===== config.mk =====
export PLATFORM = asap7
export DESIGN_NAME = multi_vector_constructor
export DESIGN_NICKNAME = d
export VERILOG_FILES = /design/src/rtl/multi_vector_constructor.sv
export SDC_FILE = /design/constraint.sdc
export NUM_CORES = 1
export LEC_CHECK = 0
export ABC_AREA = 1
export ABC_CLOCK_PERIOD_IN_PS = 1140
export BUFFER_PORTS_ARGS = -buffer_cell BUFx2_ASAP7_75t_R
export CORE_MARGIN = 1
export CORE_UTILIZATION = 55
export CORNER = WC
export CTS_BUF_LIST = BUFx4_ASAP7_75t_R
export DETAILED_ROUTE_END_ITERATION = 7
export HOLD_SLACK_MARGIN = 8.0
export PLACE_DENSITY = 0.77
export SLEW_MARGIN = 10
export SYNTH_ARGS = -nofsm -noshare
export SYNTH_HDL_FRONTEND = slang
export SYNTH_SLANG_ARGS = --single-unit

===== constraint.sdc =====
# times in ps, capacitances in fF
create_clock -name clk -period 1140 [get_ports clk]
set_input_delay 114 -clock clk [delete_from_list [all_inputs] [get_ports clk]]
set_output_delay 114 -clock clk [all_outputs]
set_load 2 [all_outputs]

===== src/rtl/multi_vector_constructor.sv =====
// Multi-channel vector assembler: streams elements from per-channel synchronous RAM
// reads into D-wide vectors with valid/accept handshake and a global advance enable.
module multi_vector_constructor #(
  parameter int unsigned ELEMENT_WIDTH    = 24,
  parameter int unsigned ADDR_WIDTH       = 8,
  parameter int unsigned VECTOR_DIMENSION = 3,
  parameter int unsigned NUM_CHANNELS     = 2
) (
  input  logic                                                        clk,
  input  logic                                                        reset,
  input  logic                                                        enabled,
  input  logic                                                        start,
  input  logic [NUM_CHANNELS-1:0][ADDR_WIDTH-1:0]                     base_addr,
  input  logic [NUM_CHANNELS-1:0][ADDR_WIDTH-1:0]                     expected_elements,
  input  logic [NUM_CHANNELS-1:0][ELEMENT_WIDTH-1:0]                  element_in,
  output logic [NUM_CHANNELS-1:0][ADDR_WIDTH-1:0]                     addr,
  output logic [NUM_CHANNELS-1:0][VECTOR_DIMENSION-1:0][ELEMENT_WIDTH-1:0] vector,
  output logic [NUM_CHANNELS-1:0]                                     vector_valid,
  input  logic [NUM_CHANNELS-1:0]                                     vector_accept,
  output logic                                                        busy,
  output logic                                                        done
);

  localparam int unsigned N      = NUM_CHANNELS;
  localparam int unsigned D      = VECTOR_DIMENSION;
  localparam int unsigned SLOT_W = (D > 1) ? $clog2(D) : 1;

  typedef enum logic [1:0] {T_IDLE = 2'd0, T_RUN = 2'd1, T_FINISH = 2'd2} top_state_e;
  typedef enum logic [1:0] {CH_DONE = 2'd0, CH_FETCH = 2'd1, CH_HOLD = 2'd2} ch_state_e;

  top_state_e r_state, w_state_nxt;
  ch_state_e  r_ch     [N];
  ch_state_e  w_ch_nxt [N];

  logic [ADDR_WIDTH-1:0]    r_addr    [N];
  logic [ADDR_WIDTH-1:0]    r_iss_rem [N];
  logic [ADDR_WIDTH-1:0]    r_cap_rem [N];
  logic [SLOT_W-1:0]        r_vec_iss [N];
  logic [SLOT_W-1:0]        r_slot    [N];
  logic [ELEMENT_WIDTH-1:0] r_vec     [N][D];
  logic [N-1:0]             r_addr_vld, r_pend, r_vv;
  logic                     r_busy, r_done, w_busy_nxt, w_done_nxt;
  logic                     w_start_acc;
  logic [N-1:0]             w_consume, w_capture, w_last_cap, w_xfer, w_ch_done;

  assign w_start_acc = enabled & start & (r_state == T_IDLE);

  // Per-channel events: address consumed by RAM, data captured, vector complete, vector handed off
  always_comb begin
    for (int unsigned c = 0; c < N; c++) begin
      w_consume[c]  = enabled & (r_ch[c] == CH_FETCH) & r_addr_vld[c];
      w_capture[c]  = enabled & r_pend[c];
      w_last_cap[c] = w_capture[c] & ((r_slot[c] == SLOT_W'(D - 1)) |
                                      (r_cap_rem[c] == ADDR_WIDTH'(1)));
      w_xfer[c]     = enabled & (r_ch[c] == CH_HOLD) & r_vv[c] & vector_accept[c];
      w_ch_done[c]  = (r_ch[c] == CH_DONE);
    end
  end

  // Channel state register
  always_ff @(posedge clk or negedge reset) begin
    if (!reset) begin
      for (int unsigned c = 0; c < N; c++) r_ch[c] <= CH_DONE;
    end else begin
      for (int unsigned c = 0; c < N; c++) r_ch[c] <= w_ch_nxt[c];
    end
  end

  // Channel next state
  always_comb begin
    for (int unsigned c = 0; c < N; c++) begin
      w_ch_nxt[c] = r_ch[c];
      if (w_start_acc) begin
        w_ch_nxt[c] = (expected_elements[c] == '0) ? CH_DONE : CH_FETCH;
      end else begin
        case (r_ch[c])
          CH_FETCH: if (w_last_cap[c]) w_ch_nxt[c] = CH_HOLD;
          CH_HOLD:  if (w_xfer[c]) w_ch_nxt[c] = (r_cap_rem[c] == '0) ? CH_DONE : CH_FETCH;
          default:  w_ch_nxt[c] = r_ch[c];
        endcase
      end
    end
  end

  // Channel datapath; a vector's next address is only re-armed once the current one is handed off
  always_ff @(posedge clk or negedge reset) begin
    if (!reset) begin
      r_addr_vld <= '0;
      r_pend     <= '0;
      r_vv       <= '0;
      for (int unsigned c = 0; c < N; c++) begin
        r_addr[c]    <= '0;
        r_iss_rem[c] <= '0;
        r_cap_rem[c] <= '0;
        r_vec_iss[c] <= '0;
        r_slot[c]    <= '0;
        for (int unsigned d = 0; d < D; d++) r_vec[c][d] <= '0;
      end
    end else if (w_start_acc) begin
      r_pend <= '0;
      r_vv   <= '0;
      for (int unsigned c = 0; c < N; c++) begin
        r_addr[c]     <= base_addr[c];
        r_addr_vld[c] <= (expected_elements[c] != '0);
        r_iss_rem[c]  <= expected_elements[c];
        r_cap_rem[c]  <= expected_elements[c];
        r_vec_iss[c]  <= '0;
        r_slot[c]     <= '0;
      end
    end else if (enabled) begin
      r_pend <= w_consume;
      for (int unsigned c = 0; c < N; c++) begin
        if (w_consume[c]) begin
          r_addr[c]    <= r_addr[c] + ADDR_WIDTH'(1);
          r_iss_rem[c] <= r_iss_rem[c] - ADDR_WIDTH'(1);
          if ((r_vec_iss[c] == SLOT_W'(D - 1)) || (r_iss_rem[c] == ADDR_WIDTH'(1))) begin
            r_addr_vld[c] <= 1'b0;
            r_vec_iss[c]  <= '0;
          end else begin
            r_vec_iss[c]  <= r_vec_iss[c] + SLOT_W'(1);
          end
        end
        if (w_capture[c]) begin
          r_cap_rem[c] <= r_cap_rem[c] - ADDR_WIDTH'(1);
          // Slot 0 capture clears the rest so a short final vector is zero-padded
          for (int unsigned d = 0; d < D; d++) begin
            if (r_slot[c] == '0) begin
              r_vec[c][d] <= (d == 0) ? element_in[c] : '0;
            end else if (r_slot[c] == SLOT_W'(d)) begin
              r_vec[c][d] <= element_in[c];
            end
          end
          if (w_last_cap[c]) begin
            r_slot[c] <= '0;
            r_vv[c]   <= 1'b1;
          end else begin
            r_slot[c] <= r_slot[c] + SLOT_W'(1);
          end
        end
        if (w_xfer[c]) begin
          r_vv[c]       <= 1'b0;
          r_addr_vld[c] <= (r_cap_rem[c] != '0);
        end
      end
    end
  end

  // Top state register
  always_ff @(posedge clk or negedge reset) begin
    if (!reset) r_state <= T_IDLE;
    else        r_state <= w_state_nxt;
  end

  // Top next state
  always_comb begin
    w_state_nxt = r_state;
    if (enabled) begin
      case (r_state)
        T_IDLE:   if (start) w_state_nxt = T_RUN;
        T_RUN:    if (&w_ch_done) w_state_nxt = T_FINISH;
        T_FINISH: w_state_nxt = T_IDLE;
        default:  w_state_nxt = T_IDLE;
      endcase
    end
  end

  // Top outputs
  always_comb begin
    w_busy_nxt = r_busy;
    w_done_nxt = r_done;
    if (enabled) begin
      w_done_nxt = 1'b0;
      case (r_state)
        T_IDLE: if (start) w_busy_nxt = 1'b1;
        T_RUN: begin
          if (&w_ch_done) begin
            w_busy_nxt = 1'b0;
            w_done_nxt = 1'b1;
          end
        end
        default: w_busy_nxt = r_busy;
      endcase
    end
  end

  always_ff @(posedge clk or negedge reset) begin
    if (!reset) begin
      r_busy <= 1'b0;
      r_done <= 1'b0;
    end else begin
      r_busy <= w_busy_nxt;
      r_done <= w_done_nxt;
    end
  end

  for (genvar c = 0; c < int'(N); c++) begin : g_ch
    assign addr[c] = r_addr[c];
    for (genvar d = 0; d < int'(D); d++) begin : g_slot
      assign vector[c][d] = r_vec[c][d];
    end
  end

  assign vector_valid = r_vv;
  assign busy         = r_busy;
  assign done         = r_done;

endmodule


-- After elaboration in Yosys (flattened, before gate mapping)
Cells that the tools add are included.
- muxes and demuxes: 70
- reduce and logical (&&, ||, !) cells: 54
- eq/ne operators: 21
- add/sub/neg operators: 10
- bitwise logic cells: 19
- operators with widths (operator ; number):
    $mux W24 ; 8
    $mux W16 ; 6
    $mux W8 ; 6
    $mux W2 ; 22
    $eq A8 B1 Y1 const B ; 4
    $logic_not A8 Y1 ; 4
    $reduce_bool A8 Y1 ; 4
    $sub A8 B1 Y8 const B ; 4
    $reduce_bool A3 Y1 ; 10
    $reduce_and A4 Y1 ; 7
    $reduce_and A3 Y1 ; 7
    $mux W1 ; 20
    $reduce_bool A2 Y1 ; 10
    $add A8 B1 Y8 const B ; 2
    $and A1 B1 Y1 ; 16
    $mux W4 ; 4
    $eq A2 B2 Y1 const B ; 6
    $ne A3 B3 Y1 const B ; 4
    $pmux W2 S2 ; 3
    $eq A2 B1 Y1 const B ; 5
    $logic_not A2 Y1 ; 5
    $reduce_and A2 Y1 ; 5
    $add A2 B1 Y2 const B ; 4
    $ne A2 B2 Y1 const B ; 2
    other kinds (4) ; 6
- output and inout port bits: 164
- bits in registers: 214
- word-level logic and storage cells: 200
- input bits: 86

-- Depth between registers and ports, before layout
- word-level depth: 8
- gate-level depth with buffers: 9
- depth with buffers taken out: 7

-- Least setup slack after synthesis
Ideal clock, no wire load.
- kind: register to register
- start: register r_state[1]
- end: register r_vec (netlist bit vector[124])
- required time: 1105.4 ps
- clock period less this slack: 400.1 ps
- setup time: 34.6 ps
- arrival time: 365.5 ps
- slack: 739.9 ps
- path buffers: 3
- cell stages (with the launch flop): 8
- cell sequence: DFFASRHQNx1 -> AND2x4 -> NAND2x2 -> BUFx12f -> AND3x4 -> BUFx6f -> BUFx3 -> AO21x1
- word-level cells in the longest chain between the ends: 4
- RTL lines (item ; line ; RTL):
    from (decl) ; 31 ; top_state_e r_state, w_state_nxt;
    from (signal assigned) ; 151 ; else r_state <= w_state_nxt;
    $logic_not A2 Y1 ; 46 ; assign w_start_acc = enabled & start & (r_state == T_IDLE);
    $and A1 B1 Y1 ; 46 ;
    $not A1 Y1 (no line) ; -- ;
    $reduce_and A4 Y1 (no line) ; -- ;
    to (signal, indexed assignment) ; 128 ; r_vec[c][d] <= (d == 0) ? element_in[c] : '0;
    to (signal, indexed assignment) ; 130 ; r_vec[c][d] <= element_in[c];
    to (decl) ; 40 ; logic [ELEMENT_WIDTH-1:0] r_vec [N][D];
Every way passes these cells.
A chain may end at the register's enable or synchronous reset.

-- Final worst setup path
- start: register r_state[1]
- end: register r_vec (netlist bit vector[6])
Same word-level chain as after synthesis.

==> impl_summary.txt <==
----------------------------------------------------
[Outcome]
  Status ... completed

[Placed design]
  Placer congestion estimate ... between 0.5 and 0.6
  Count of port buffers added during placement ... between 200 and 250
  Post-detail-place hpwl ... 2372 µm

[Clock tree]
  Clock slew at reported path FFs ... 27 ps
  Number of buffers inserted during clock tree synthesis ... 38
  TritonCTS clock tree ... built
  Insertion delay of the later-clocked pin in the worst-skew pair ... 132 ps
  Clock Sink Count ... about 210
  Clock tree root buffer cell ... BUFx4_ASAP7_75t_R
  Max clock buf depth ... 3
  # resized after CTS ... 0
  H-tree levels ... 2

[STA]
  Count of final max-slew check failures ... 0
  Transition at the pin with the smallest max-transition slack ... 240.8 ps
  Setup violation total in the final timing report ... 0
  RSZ-0062 raised after global routing ... false
  Final worst clock skew ... 9.938 ps
  Final-layout setup total negative slack ... 0 ps
  Smallest hold slack ... ~18 ps
  Clock period minus worst slack ... 687.5 ps
  Number of endpoints with negative hold slack in the final report ... 0
  Normalized max-slew margin ... 0.2474
  Fraction of the cycle the final worst path needs ... 0.6031
  Maximum clock frequency ... approximately 1500 MHz

[Yosys]
  Most instantiated library cell after synthesis ... INVx1_ASAP7_75t_R
  Top cell type's share of synthesized area ... 0.4920
  Most numerous cell types in the synthesized netlist ... 261 x INVx1_ASAP7_75t_R, 224 x NOR2x1_ASAP7_75t_R, 214 x DFFASRHQNx1_ASAP7_75t_R, 156 x AO21x1_ASAP7_75t_R, 41 x NAND2x1_ASAP7_75t_R
  Syn Inst Count ... between 1000 and 1500
  Avg Cell Area, Syn ... approximately 0.14 µm²
  Commonest register cell after synthesis ... DFFASRHQNx1_ASAP7_75t_R
  Number of distinct library cells after synthesis ... 39
  Dominant cell type by area after synthesis ... DFFASRHQNx1_ASAP7_75t_R
  Area contributors post-synth ... DFFASRHQNx1_ASAP7_75t_R 49%, NOR2x1_ASAP7_75t_R 12%, AO21x1_ASAP7_75t_R 8.3%
  Area of the mapped netlist ... 164.9 µm²
  Async set-or-reset flop fraction in the synthesized netlist ... 1.000
  Sequential-to-total area share from yosys stat ... 0.4920
  Synth Register Bits ... around 210
  Synth warnings ... 1

[Route]
  Routed vias ... 11490
  Final ANT Viol Nets ... 0
  Detail Route M4 WL ... roughly 400 µm
  Count of TritonRoute iterations in the first routing pass ... 6
  Residual DRC ... 0
  Routed length per placed instance ... ~1.8 µm
  Initial drt markers ... roughly 260
  Length of routed M3 wiring ... between 1500 and 2000 µm
  Vias per cell ... 6.348
  M2 Routed Length ... 1199 µm
  Detailed Route WL ... 3268 µm

[Worst hold path]
  Class of the most critical hold timing path ... in -> reg
  Worst hold start ... base_addr[7]

[Global route]
  Global-route wire length before repair ... about 5200 µm
  Gr usage total ... 0.1060
  Pin count of the biggest net entering global routing ... 77
  Leftover overflow at the end of global routing ... 0
  Vias in the first global route ... 10720

[Setup path]
  Critical path launch point ... r_state[1]
  CP cell instances ... AND2x4, NAND2x2, BUFx2, AND2x4, NAND2x2, BUFx2, AO21x2
  Kind of launch point of the worst setup path ... flop
  Setup crit end kind ... flop
  Required time of the critical path ... around 1200 ps
  Critical path fanouts, max ... 26
  Worst-path cell with the longest stage delay ... BUFx2_ASAP7_75t_R
  Register-to-register path setup slack ... roughly 450 ps
  Worst Path Arrival ... around 800 ps
  Slowest Stage Delay on Critical Path ... approximately 130 ps
  Worst Setup Path Type ... reg -> reg
  FF-to-FF Start ... r_state[1]

[Pwr]
  IR Drop Worst-Case VDD ... 1.737 mV
  Leakage component of the power ... approximately 1900 nW
  Power density normalized to cell area ... 4438 nW/µm²

[Layout]
  Number of filler instances in the final layout ... 1660
  Synthesis-to-layout area growth ... 19.61%
  Fraction of layout instances using a drive strength above 1 ... 0.2542
  Diodes inserted ... 0
  Area used by sequential logic in the layout ... between 80 and 90 µm²
  Layout Nets ... 1753
  Multi-input gate area in the final layout ... between 60 and 70 µm²
  Final core utilization ... 0.6709

[Floorplan]
  Area of the core ... around 300 µm²
  Top-level port count ... 250
  Width of the die ... between 15 and 20 µm
  Row count ... 63
  Initial Utilization ... 0.5609
  Die extent in y ... 19.31 µm
  Die Outline Area ... about 370 µm²

[Run]
  MaxCap Viol Count ... 0

----------------------------------------------------
==> placed cells by master, fill, tap and decap left out, drive strengths merged, types with 3 or more instances in the layout <==
cell,n
AND2,22
AND3,35
AND4,8
AO21,176
AO221,4
AOI21,20
AOI22,11
BUF,325
DFFASRHQN,214
INV,267
NAND2,44
NAND3,8
NOR2,228
NOR3,4
OA21,10
OA211,3
OAI21,37
OAI22,6
OR2,5
OR3,11
OR4,5
TIEHI,214
XNOR2,5
XOR2,20
==> sequential cells by signal, summed over array words and instances (netlist names), 4 cells and up <==
signal / flops
r_slot: 4
vector: 144
addr: 16
r_ch: 4
r_vec_iss: 4
r_iss_rem: 16
r_cap_rem: 16
==> kinds of logic after synthesis <==
logic type | synth area share
flops | 0.4920
simple gates | 0.2096
other cells | 0.0002653
xor+xnor | 0.02432
buf+inv | 0.1096
compound gates | 0.1642
==> final cells by class <==
type,count,area share
Tap cell,126,0.01863
Sequential cell,214,0.4114
Multi-Input combinational cell,664,0.3329
Tie cell,214,0.04747
Clock buffer,56,0.02898
Timing Repair Buffer,269,0.1004
Inverter,266,0.05996
Clock inverter,1,0.0002957
==> power breakdown <==
group	switching [mW]	leakage (nW)	internal, mW	total [mW]
clock network	0.0587	93.1	0.0683	0.127
logic	0.231	1350	0.193	0.425
registers	0.0577	456	0.265	0.323
total	0.347	1900	0.526	0.875
==> through the flow <==
step | total power [mW] | setup WS (ps) | instance area (µm²) | cells
CTS | 0.8789 | 459.3 | 197.0 | 1808
floorplan | 0.6607 | 739.9 | 174.2 | 1406
finish | 0.8751 | 452.5 | 197.2 | 1810
global route | 0.9108 | 430.8 | 197.2 | 1810
detailed placement | 0.7514 | 400.1 | 190.3 | 1738
global placement | 0.7468 | 411.5 | 190.3 | 1738
==> routing by layer <==
metal  vias to the layer above  global-route usage  share of wire
M7                           -                   0              0
M6                           0                   0              0
M5                           0             0.02570          0.040
M4                         164             0.03394           0.12
M3                         772              0.2085           0.47
M2                        6158              0.2544           0.37
M1                        4396                   -              -
==> worst max-delay path: cells and delay by family, from the launching register on <==
family / cells / cell delay, ps
simple gates: 4 / 247
buf+inv: 2 / 213
flops: 1 / 115
compound gates: 1 / 62
==> worst paths after layout <==
| path | end | depth (start not counted) |
|---|---|---|
| max in group asynchronous | r_vec_iss[1] | 4 |
| worst min register to register | r_vec_iss[1] | 1 |
| min in group asynchronous | addr[6] | 3 |
| worst max-delay path | vector[6] | 7 |
| worst max register to register | vector[6] | 7 |
| worst min-delay path | addr[7] | 3 |
==> repair_timing <==
action | 4_1_cts | 5_1_grt
hold buffers | 13 | 2
endpoints found under the hold margin | 77 | 5
setup buffers | 0 | 0
(Power assumes the default switching activity.)
